==> config.mk <==
export PLATFORM = asap7
export DESIGN_NAME = logic_op_scheduler
export DESIGN_NICKNAME = d
export VERILOG_FILES = /design/src/rtl/logic_sched_pkg.sv /design/src/rtl/rr_arbiter.sv /design/src/rtl/logic_op_scheduler.sv
export SDC_FILE = /design/constraint.sdc
export NUM_CORES = 1
export LEC_CHECK = 0
export ABC_AREA = 0
export BUFFER_PORTS_ARGS = -buffer_cell BUFx4_ASAP7_75t_R
export CORE_MARGIN = 1
export CORE_UTILIZATION = 55
export CORNER = TC
export DETAILED_ROUTE_END_ITERATION = 10
export PLACE_DENSITY = 0.81
export SYNTH_ARGS = -nofsm -noshare
export SYNTH_HDL_FRONTEND = slang
export SYNTH_HIERARCHICAL = 1
export SYNTH_MINIMUM_KEEP_SIZE = 0
export SYNTH_SLANG_ARGS = --single-unit
==> constraint.sdc <==
# times in ps, capacitances in fF
create_clock -name clk -period 470 [get_ports clk]
set_input_delay 23.5 -clock clk [delete_from_list [all_inputs] [get_ports clk]]
set_output_delay 23.5 -clock clk [all_outputs]
set_load 5 [all_outputs]
==> src/rtl/logic_sched_pkg.sv <==
// Shared constants for the logic-op scheduler: opcode encodings, FSM state codes and id sizing.
package logic_sched_pkg;

    typedef logic [1:0] opcode_t;
    typedef logic [1:0] sched_state_t;

    localparam opcode_t OP_AND  = 2'b00;
    localparam opcode_t OP_OR   = 2'b01;
    localparam opcode_t OP_XOR  = 2'b10;
    localparam opcode_t OP_NAND = 2'b11;

    localparam sched_state_t IDLE = 2'd0;
    localparam sched_state_t EXEC = 2'd1;
    localparam sched_state_t RESP = 2'd2;

    // A single requester still needs a one-bit id field.
    function automatic int id_width(input int nreq);
        return (nreq > 1) ? $clog2(nreq) : 1;
    endfunction

endpackage

==> src/rtl/rr_arbiter.sv <==
// Combinational round-robin pick: first set request at or above ptr, else wrap to the lowest one.
module rr_arbiter
    import logic_sched_pkg::*;
#(
    parameter int NREQ = 4,
    localparam int IDW = id_width(NREQ)
) (
    input  logic [NREQ-1:0] req,
    input  logic [IDW-1:0]  ptr,
    output logic [IDW-1:0]  grant,
    output logic            any_req
);

    logic           hit_hi;
    logic           hit_lo;
    logic [IDW-1:0] gnt_hi;
    logic [IDW-1:0] gnt_lo;

    always_comb begin
        hit_hi = 1'b0;
        hit_lo = 1'b0;
        gnt_hi = '0;
        gnt_lo = '0;
        for (int j = 0; j < NREQ; j++) begin
            if (!hit_hi && req[j] && (IDW'(j) >= ptr)) begin
                hit_hi = 1'b1;
                gnt_hi = IDW'(j);
            end
            if (!hit_lo && req[j]) begin
                hit_lo = 1'b1;
                gnt_lo = IDW'(j);
            end
        end
        any_req = |req;
        grant   = hit_hi ? gnt_hi : gnt_lo;
    end

endmodule

==> src/rtl/logic_op_scheduler.sv <==
// Shares one registered bitwise logic unit among NREQ requesters (IDLE -> EXEC -> RESP).
// Define LOGIC_SCHED_OPCOUNT_EN to add the completed-operation counter output op_count.
module logic_op_scheduler
    import logic_sched_pkg::*;
#(
    parameter int NREQ  = 4,
    parameter int W     = 8,
    parameter int CNT_W = 16,
    localparam int IDW  = id_width(NREQ)
) (
    input  logic              clk,
    input  logic              rst,
    input  logic [NREQ-1:0]   req,
    input  logic [2*NREQ-1:0] op,
    input  logic [W*NREQ-1:0] a,
    input  logic [W*NREQ-1:0] b,
    output logic [NREQ-1:0]   ack,
    output logic [W-1:0]      result,
    output logic [IDW-1:0]    result_id,
    output logic              result_valid,
    output logic              busy
`ifdef LOGIC_SCHED_OPCOUNT_EN
    ,
    output logic [CNT_W-1:0]  op_count
`endif
);

    sched_state_t   state;
    logic [IDW-1:0] rr_ptr;
    logic [IDW-1:0] grant_q;
    opcode_t        op_q;
    logic [W-1:0]   a_q;
    logic [W-1:0]   b_q;

    logic [IDW-1:0]  grant;
    logic            any_req;
    opcode_t         sel_op;
    logic [W-1:0]    sel_a;
    logic [W-1:0]    sel_b;
    logic [W-1:0]    alu_out;
    logic [NREQ-1:0] ack_d;

    rr_arbiter #(
        .NREQ(NREQ)
    ) u_arb (
        .req    (req),
        .ptr    (rr_ptr),
        .grant  (grant),
        .any_req(any_req)
    );

    always_comb begin
        sel_op = OP_AND;
        sel_a  = '0;
        sel_b  = '0;
        for (int i = 0; i < NREQ; i++) begin
            if (grant == IDW'(i)) begin
                sel_op = op[2*i +: 2];
                sel_a  = a[W*i +: W];
                sel_b  = b[W*i +: W];
            end
        end
    end

    always_comb begin
        alu_out = '0;
        case (op_q)
            OP_AND:  alu_out = a_q & b_q;
            OP_OR:   alu_out = a_q | b_q;
            OP_XOR:  alu_out = a_q ^ b_q;
            OP_NAND: alu_out = ~(a_q & b_q);
            default: alu_out = '0;
        endcase
    end

    always_comb begin
        ack_d = '0;
        for (int i = 0; i < NREQ; i++) begin
            if (grant_q == IDW'(i)) begin
                ack_d[i] = 1'b1;
            end
        end
    end

    assign busy = (state == EXEC) || (state == RESP);

    // ack/result_valid are registered on the EXEC->RESP edge so they line up with the RESP cycle.
    always_ff @(posedge clk) begin
        if (rst) begin
            state        <= IDLE;
            rr_ptr       <= '0;
            grant_q      <= '0;
            op_q         <= OP_AND;
            a_q          <= '0;
            b_q          <= '0;
            ack          <= '0;
            result       <= '0;
            result_id    <= '0;
            result_valid <= 1'b0;
        end else begin
            case (state)
                IDLE: begin
                    ack          <= '0;
                    result_valid <= 1'b0;
                    if (any_req) begin
                        grant_q <= grant;
                        op_q    <= sel_op;
                        a_q     <= sel_a;
                        b_q     <= sel_b;
                        state   <= EXEC;
                    end
                end
                EXEC: begin
                    result       <= alu_out;
                    result_id    <= grant_q;
                    ack          <= ack_d;
                    result_valid <= 1'b1;
                    state        <= RESP;
                end
                RESP: begin
                    ack          <= '0;
                    result_valid <= 1'b0;
                    if (grant_q == IDW'(NREQ - 1)) begin
                        rr_ptr <= '0;
                    end else begin
                        rr_ptr <= grant_q + 1'b1;
                    end
                    state <= IDLE;
                end
                default: begin
                    ack          <= '0;
                    result_valid <= 1'b0;
                    state        <= IDLE;
                end
            endcase
        end
    end

`ifdef LOGIC_SCHED_OPCOUNT_EN
    always_ff @(posedge clk) begin
        if (rst) begin
            op_count <= '0;
        end else if (state == RESP) begin
            op_count <= op_count + 1'b1;
        end
    end
`else
    logic unused_cnt_w;
    assign unused_cnt_w = ^CNT_W;
`endif

endmodule

==> flow_summary.json, run 1 <==
{
  "diodes": 0,
  "m3WireLength_microns": 315,
  "chipWidth_microns": 10.23,
  "arrival_worst_endpoint_ps": 417,
  "postLayoutCoreUtil_pct": 72.32,
  "drt_pre_antenna_iters": 3,
  "grt_pass1_vias": 2760,
  "total_instance_count_after_detailed_placement": 464,
  "endpoint_kind": "register",
  "run_status": "finished, final reports clean",
  "final_cell_count_no_fill": 473,
  "finalClockSkew_ps": 6.122,
  "synth_cell_types": 25,
  "antenna_violating_nets_post_route": 0,
  "drt-m2-wl_microns": 289,
  "most_common_cell_after_layout_fill_and_taps_aside": "BUFx4",
  "synth_top_area_share_pct": 30.53,
  "slew_headroom_pct": 59.22,
  "number_of_fillers_in_the_final_layout": 376,
  "cts_h_tree_lvls": 2,
  "cap_viol_max_count": 0,
  "postSynthAreaPerCell_sq_um": 0.1143,
  "rows": 30,
  "power.density_cell_area_nw_per_um2": 6474,
  "post_route_cells_drive_above_1_share_pct": 44.79,
  "slew_viol_final": 0,
  "floorplan.core_area_sq_um": 66.05,
  "root_buffer": "BUFx2",
  "grt_first_pass_wirelength_microns": 1228,
  "place.port_buffers": 93,
  "tritoncts": "built",
  "drc": 0,
  "place.gp.congestion": 0.5431,
  "cellLeakagePower_nw": 42.68,
  "rsz0062_at_grt": "false",
  "drt_first_iter_violations": 49,
  "clock_transition_time_at_the_flip_flop_clock_pins_of_the_worst_setup_and_hold_paths_ps": 39,
  "post-cts-setup-buffer-count": 0,
  "dpl_cell_area_sq_um": 46.61,
  "clockBufferDepth": 2,
  "final.min_clock_period_ps": 375.7,
  "finish.instance_area_sq_um": 47.76,
  "ys.warnings.count": 33,
  "crit_fanout": 29,
  "mappedNetlistNets": 404,
  "hold_class": "input port to register",
  "synth_seq_area_share_pct": 30.53,
  "design.die.area_sq_um": 104.6,
  "clock_latency_ps": 55,
  "syn-cell-area_sq_um": 37.25,
  "grt_start_max_net_pins": 30,
  "synthesis.instances": 326,
  "postSynthRegisterBits": 39,
  "die_height_microns": 10.23,
  "vias": 2939,
  "layout_worst_path_cycle_share_pct": 79.94,
  "fin_tns_setup_ps": 0,
  "synth_area_leaders": "DFFHQNx1, OA211x2, NAND2x1",
  "avgViaCountPerCell": 6.214,
  "routed_wl_microns": 753,
  "place_hpwl_microns": 606.8,
  "routed-wl-m4_microns": 109,
  "clock_sinks": 39,
  "final_hold_viol_count": 0,
  "finalSetupViolations": 0,
  "grt-ovfl-total": 0,
  "design.portCount": 94,
  "fmax_mhz": 2661,
  "gr-usage-all-layers_pct": 9.216,
  "timing.reg2reg.setup_slack_ps": 94,
  "mostFrequentLayoutCells": "BUFx4, INVx1, NAND2x1",
  "worst-setup-path-type": "register to register",
  "initial_core_util_pct": 56.40,
  "crit_path_start_kind": "register",
  "route.detailed.wl_per_inst_microns": 1.592,
  "worstMarginPinSlew_ps": 130.5,
  "worst_ir_drop_vdd_mv": 1.866,
  "yosys.area.top_type": "DFFHQNx1",
  "area_delta_synth_final_pct": 28.22,
  "crit_path_required_time_ps": 511,
  "finalNetCount": 490,
  "cts_made_buffers": 5
}
## worst paths after layout
| path | from | endpoint | cells past startpoint |
|---|---|---|---|
| max | rr_ptr[1] | a_q[0] | 10 |
| min | rst | b_q[5] | 3 |
| max reg2reg | rr_ptr[1] | a_q[0] | 10 |
| min reg2reg | result[3] | result[3] | 2 |
## sequential cells by signal, indices dropped and copies added (netlist names)
register and count:
result 8, rr_ptr 2, result_valid 1, b_q 8
ack 4, grant_q 2, result_id 2, op_q 2
state 2, a_q 8
## final cells by class
class / instances / area [sq um] / area share [%]
multi-input cells: 196 / 20.38 / 42.67
flip-flops and latches: 39 / 11.37 / 23.81
repair buffers: 97 / 9.944 / 20.82
inverters: 73 / 3.237 / 6.777
well taps: 60 / 1.750 / 3.663
clock buffers: 8 / 1.079 / 2.259
## power breakdown
| group | switching [mW] | leakage [nW] | internal (mW) |
|---|---|---|---|
| Combinational | 0.0494 | 32.5 | 0.0602 |
| Sequential | 0.0107 | 8.75 | 0.113 |
| Clock | 0.0326 | 1.43 | 0.0428 |
| Total | 0.0928 | 42.7 | 0.216 |
## cells by family after synthesis
logic type                after synthesis  share of synthesized area [%]
DFF                                    39                          30.53
buffers and inverters                  91                          14.76
AOI/OAI and AO/OA                      97                          29.75
and+or+nand+nor                        98                          24.54
xor gates and xnor gates                1                         0.4305
## cell usage after synthesis (all sizes together)
cell     n
AND2     2
AND3     8
AND4     1
AO21    15
AO32     8
AOI21    1
AOI211   7
BUF     18
DFFHQN  39
INV     73
NAND2   57
NOR2     1
OA21    14
OA211   47
OAI21    5
OR2      3
OR3     25
OR4      1
XOR2     1
## per-layer routing
layer | up-vias | GRT usage [%] | part of all wire (%)
M3 | 170 | 15.47 | 42
M4 | 40 | 6.450 | 14
M6 | 0 | 0 | 0
M5 | 0 | 3.586 | 5.2
M1 | 1262 | - | -
M2 | 1467 | 20.22 | 38
M7 | - | 0 | 0
## per-stage QoR
stage               worst slack (ps)  hold WS (ps)  total power [mW]
floorplan                      153.0         35.27            0.2144
global placement               104.4         58.48            0.2368
detailed placement             100.9         58.88            0.2379
CTS                            95.72         8.311            0.3098
global route                   78.02         9.613            0.3186
finish                         94.27         10.16            0.3092
## what timing repair did
action,4_1_cts,5_1_grt
gates resized for setup,0,0
endpoints found under the setup margin,0,0
hold endpoints to repair,7,0
hold buffers,1,0
## worst max-delay path, cell delays in order (launching register included)
cell      delay (ps)
DFFHQNx1          55
INVx1             29
INVx1             18
AO21x1            26
NAND2x1           10
OA211x2           75
BUFx6f            46
NAND2x1           11
OA211x2           34
OR3x1             35
NAND2x2           14
Power figures use the tool's default switching activity.
==> run 2: changes to the inputs <==
--- a/config.mk
+++ b/config.mk
@@ -8,10 +8,10 @@
 export ABC_AREA = 0
 export BUFFER_PORTS_ARGS = -buffer_cell BUFx4_ASAP7_75t_R
 export CORE_MARGIN = 1
-export CORE_UTILIZATION = 55
+export CORE_UTILIZATION = 47
 export CORNER = TC
 export DETAILED_ROUTE_END_ITERATION = 10
-export PLACE_DENSITY = 0.81
+export PLACE_DENSITY = 0.74
 export SYNTH_ARGS = -nofsm -noshare
 export SYNTH_HDL_FRONTEND = slang
 export SYNTH_HIERARCHICAL = 1
==> constraint.sdc (replaced) <==
# times in ps, capacitances in fF
create_clock -name clk -period 330 [get_ports clk]
set_input_delay 16.5 -clock clk [delete_from_list [all_inputs] [get_ports clk]]
set_output_delay 16.5 -clock clk [all_outputs]
set_load 5 [all_outputs]
==> run 2 against run 1 <==
Clock-buffer cell count stayed put. Clock power rose by 81%. Critical endpoint unchanged. Routed wire length up 4.5%. Fmax grew 19%. Worst hold slack worse by 6.8 ps. Highest routed layer unchanged. Sequential share of layout area down 0.49 points. Power rose by 53%. Setup slack got worse by 80 ps. Cell count rose by 1.9%. Via count rose by 0.68%. Combinational power grew 45%.
==> flow_summary.json, run 2 (same netlist as run 1, synthesis figures left out) <==
{
  "timing.reg2reg.setup_slack_ps": 14,
  "sequential_cell_area_sq_um": 11.37,
  "routed_wl_microns": 787,
  "hold_class": "input port to register",
  "crit_path_start_kind": "register",
  "crit_path_required_time_ps": 372,
  "clock_latency_ps": 55,
  "fin_total_pwr_mw": 0.4737,
  "depth_of_the_worst_hold_timing_path": 3,
  "internal_power_component_mw": 0.3372,
  "vias": 2959,
  "die_height_microns": 10.90,
  "rr_startpoint": "rr_ptr[1]",
  "finalSetupViolations": 0,
  "clock_power_share_pct": 29.0,
  "route.detailed.wl_per_inst_microns": 1.633,
  "drt_first_iter_violations": 91,
  "reg2regPathDepth": 10,
  "post_route_cells_drive_above_1_share_pct": 45.93,
  "grt_start_max_net_pins": 24,
  "worst-setup-path-type": "register to register",
  "share_comb_of_total_power_pct": 33.7,
  "chipWidth_microns": 10.90,
  "diodes": 0,
  "grt_first_pass_wirelength_microns": 1288,
  "netSwitchingPower_mw": 0.1364,
  "slew_headroom_pct": 70.46,
  "tritoncts": "built",
  "multiInputGateArea_sq_um": 20.38,
  "worst_ir_drop_vdd_mv": 3.445,
  "layout_worst_path_cycle_share_pct": 95.75,
  "design.portCount": 94,
  "p_sw_share_pct": 28.80,
  "finalNetCount": 495,
  "final.min_clock_period_ps": 316.0,
  "finish.instance_area_sq_um": 48.77,
  "floorplan.core_area_sq_um": 76.52,
  "design.die.area_sq_um": 118.9,
  "run_status": "finished, final reports clean",
  "number_of_fillers_in_the_final_layout": 443,
  "slew_viol_final": 0,
  "largest_registers": "a_q: 8 flops, b_q: 8 flops, result: 8 flops",
  "cap_viol_max_count": 0,
  "clockBufferDepth": 2,
  "arrival_worst_endpoint_ps": 358,
  "endpoint_kind": "register",
  "cellLeakagePower_nw": 44.12,
  "gr-usage-all-layers_pct": 8.178,
  "sequentialPowerShare_pct": 37.3,
  "antenna_violating_nets_post_route": 0,
  "dpl_cell_area_sq_um": 47.22,
  "clock_sinks": 39,
  "power.density_cell_area_nw_per_um2": 9712,
  "mostFrequentLayoutCells": "BUFx4, INVx1, NAND2x1",
  "crit_fanout": 10,
  "root_buffer": "BUFx2",
  "drc": 0,
  "drt_pre_antenna_iters": 4,
  "place_hpwl_microns": 644.8,
  "cts_h_tree_lvls": 2,
  "place.port_buffers": 93,
  "final_hold_viol_count": 0,
  "rsz0062_at_grt": "false",
  "hold_start": "rst",
  "initial_core_util_pct": 48.69,
  "finalClockSkew_ps": 5.074,
  "worstMarginPinSlew_ps": 94.54,
  "most_common_cell_after_layout_fill_and_taps_aside": "BUFx4",
  "rows": 32,
  "avgViaCountPerCell": 6.139,
  "clock_transition_time_at_the_flip_flop_clock_pins_of_the_worst_setup_and_hold_paths_ps": 40,
  "place.gp.congestion": 0.5313,
  "r2r_end": "a_q[0]",
  "grt-ovfl-total": 0,
  "area_delta_synth_final_pct": 30.92,
  "holdPathEnd": "b_q[6]",
  "fmax_mhz": 3165,
  "cts_made_buffers": 5,
  "grt_pass1_vias": 2771
}
## run 2: worst max path at each step
stage	end	from	slack (ps)
5_1_grt	a_q[0]	rr_ptr[0]	3
3_5_place_dp	a_q[0]	rr_ptr[1]	-7
6_report	a_q[0]	rr_ptr[1]	14
4_1_cts	a_q[0]	rr_ptr[1]	6
3_3_place_gp	a_q[5]	rr_ptr[1]	-2
2_1_floorplan	a_q[0]	rr_ptr[1]	13
## run 2: worst max-delay path: stages (launching register included)
cell	delay [ps]
DFFHQNx1	59
INVx2	21
INVx1	15
AO21x1	26
NAND2x1	11
OA211x2	40
BUFx3	34
NAND2x1	11
OA211x2	34
OR3x1	36
NAND2x2	15
## run 2: final cells by class
cell class | count | share of cell area, %
tap | 64 | 3.827
clock buffer | 8 | 2.960
timing repair buffer | 102 | 21.41
multi-input combinational | 196 | 41.79
inverter | 73 | 6.697
sequential | 39 | 23.32
## run 2: timing repair
| action | 4_1_cts | 5_1_grt |
|---|---|---|
| setup buffers | 0 | 0 |
| setup endpoints to repair | 12 | 8 |
| endpoints found under the hold margin | 7 | 0 |
| hold buffers | 1 | 0 |
| resized for setup | 1 | 1 |
| gates cloned | 0 | 0 |
## run 2: through the flow
step	hold WS (ps)	setup slack (ps)	std cells	utilization (%)	setup TNS, ps
final	3.353	14.04	482	63.74	0
after global routing	3.238	3.053	482	63.74	0
after CTS	2.263	6.059	482	63.72	0
after detailed placement	53.20	-7.159	473	61.72	-48.26
after global placement	52.62	-2.238	473	61.72	-14.75
after floorplan	28.27	12.99	326	-	0
## run 2: per-layer routing
layer,GRT usage [%],wire (microns)
M5,3.368,40
M4,4.447,90
M2,17.90,314
M3,14.57,341
M7,0,0
M6,0,0
## run 2: power groups by stage
stage | combinational [mW] | sequential (mW) | clock [mW]
2_1_floorplan | 0.126 | 0.179 | 0
3_3_place_gp | 0.158 | 0.183 | 0
3_5_place_dp | 0.159 | 0.183 | 0
4_1_cts | 0.160 | 0.177 | 0.139
5_1_grt | 0.167 | 0.178 | 0.143
6_report | 0.160 | 0.177 | 0.137
==> run 3: changes to the inputs <==
--- a/config.mk
+++ b/config.mk
@@ -7,7 +7,7 @@
 export LEC_CHECK = 0
 export ABC_AREA = 0
 export BUFFER_PORTS_ARGS = -buffer_cell BUFx4_ASAP7_75t_R
-export CORE_MARGIN = 1
+export CORE_MARGIN = 1.2
 export CORE_UTILIZATION = 47
 export CORNER = TC
 export DETAILED_ROUTE_END_ITERATION = 10
==> run 3 against run 2 <==
Global-route usage is 0.40 points lower. Via count is 1.3% lower. Core utilization is 1.0 points lower. Critical path depth stayed put. Setup slack worse by 6.7 ps. Power is 12% lower. Register-to-register slack worse by 7 ps. Cell area is 1.6% lower. Non-clock buffer count is 1 lower. Die area is 7.5% higher. Clock power is 40% lower. Largest cell class unchanged. Largest power group unchanged.
==> flow_summary.json, run 3 (same netlist as run 1, synthesis figures left out) <==
{
  "drc": 0,
  "die_height_microns": 11.30,
  "total_instance_count_after_detailed_placement": 472,
  "most_common_cell_after_layout_fill_and_taps_aside": "BUFx4",
  "area_delta_synth_final_pct": 28.81,
  "cap_viol_max_count": 0,
  "initial_core_util_pct": 48.69,
  "crit_path_start_kind": "register",
  "grt_pass1_vias": 2774,
  "slew_headroom_pct": 68.84,
  "cellLeakagePower_nw": 42.76,
  "drt_first_iter_violations": 90,
  "route.detailed.wl_per_inst_microns": 1.636,
  "worstMarginPinSlew_ps": 99.70,
  "cts_made_buffers": 5,
  "root_buffer": "BUFx2",
  "finalNetCount": 494,
  "floorplan.core_area_sq_um": 76.52,
  "antenna_violating_nets_post_route": 0,
  "clockBufferDepth": 2,
  "place.gp.congestion": 0.5241,
  "slew_viol_final": 0,
  "design.portCount": 94,
  "grt_start_max_net_pins": 30,
  "drt_pre_antenna_iters": 3,
  "vias": 2920,
  "dp_slack_ps": -9.153,
  "hold_class": "input port to register",
  "finalHoldWorstSlack_ps": 2.166,
  "place.port_buffers": 93,
  "gr-usage-all-layers_pct": 7.781,
  "layout_worst_path_cycle_share_pct": 97.76,
  "finish.instance_area_sq_um": 47.98,
  "dpl_cell_area_sq_um": 47.14,
  "final_cell_count_no_fill": 481,
  "final.min_clock_period_ps": 322.6,
  "routed_wl_microns": 787,
  "post-cts-setup-buffer-count": 0,
  "endpoint_kind": "register",
  "largest_registers": "a_q: 8 flops, b_q: 8 flops, result: 8 flops",
  "design.die.area_sq_um": 127.7,
  "mostFrequentLayoutCells": "BUFx4, INVx1, NAND2x1",
  "tritoncts": "built",
  "fmax_mhz": 3100,
  "timing.final.ws_setup_ps": 7.378,
  "cts_h_tree_lvls": 2,
  "final_hold_viol_count": 0,
  "chipWidth_microns": 11.30,
  "clock_latency_ps": 55,
  "worst_ir_drop_vdd_mv": 2.019,
  "grt_first_pass_wirelength_microns": 1285,
  "crit_path_required_time_ps": 372,
  "arrival_worst_endpoint_ps": 365,
  "finalClockSkew_ps": 5.220,
  "rsz0062_at_grt": "false",
  "fin_total_pwr_mw": 0.4177,
  "run_status": "finished, final reports clean",
  "finalSetupViolations": 0,
  "clock_sinks": 39,
  "worst-setup-path-type": "register to register",
  "postLayoutCoreUtil_pct": 62.71,
  "avgViaCountPerCell": 6.071,
  "post_route_cells_drive_above_1_share_pct": 45.80,
  "place_hpwl_microns": 647,
  "grt-ovfl-total": 0,
  "diodes": 0,
  "rows": 32,
  "fin_tns_setup_ps": 0,
  "clock_transition_time_at_the_flip_flop_clock_pins_of_the_worst_setup_and_hold_paths_ps": 39,
  "power.density_cell_area_nw_per_um2": 8705,
  "crit_fanout": 20
}
run 3: where the power goes:
| part | switching, mW | leakage (nW) | internal, mW | total (mW) |
|---|---|---|---|---|
| logic | 0.0708 | 33.2 | 0.0874 | 0.158 |
| clock network | 0.0510 | 0.853 | 0.0314 | 0.0824 |
| registers | 0.0156 | 8.75 | 0.161 | 0.177 |
| total | 0.137 | 42.8 | 0.280 | 0.418 |
run 3: layout make-up:
cell class                      count  area [sq um]
Sequential cell                    39         11.37
Timing Repair Buffer              101         10.35
Clock inverter                      2        0.1750
Tap cell                           64         1.866
Multi-Input combinational cell    196         20.38
Fill cell                         430         28.53
Clock buffer                        6        0.5686
Inverter                           73         3.266
run 3: worst paths after layout:
| path | from | to | slack [ps] | cells after the start |
|---|---|---|---|---|
| max | rr_ptr[1] | b_q[7] | 7 | 10 |
| min | rst | b_q[5] | 2 | 3 |
| max reg2reg | rr_ptr[1] | b_q[7] | 7 | 10 |
| min reg2reg | result[6] | result[6] | 62 | 2 |
run 3: routing by layer:
metal	wire [microns]	share of wire, %	track usage (%)	up-vias
M7	0	0	0	-
M6	0	0	0	0
M5	43	5.5	3.094	0
M4	112	14	5.427	44
M3	329	42	12.78	153
M2	301	38	17.37	1453
M1	-	-	-	1270
run 3: repair_timing:
| action | 4_1_cts | 5_1_grt |
|---|---|---|
| setup endpoints to repair | 18 | 15 |
| hold endpoints to repair | 7 | 0 |
| hold buffers | 1 | 0 |
| gates resized for setup | 1 | 1 |
run 3: critical path, stage by stage (launching register included):
cell and delay [ps]:
DFFHQNx1 60, INVx2 22, INVx1 15, AO21x1 26, NAND2x1 11, OA211x2 41, BUFx6f 34, NAND2x1 11
OA211x2 35, OR3x1 35, NAND2x2 14
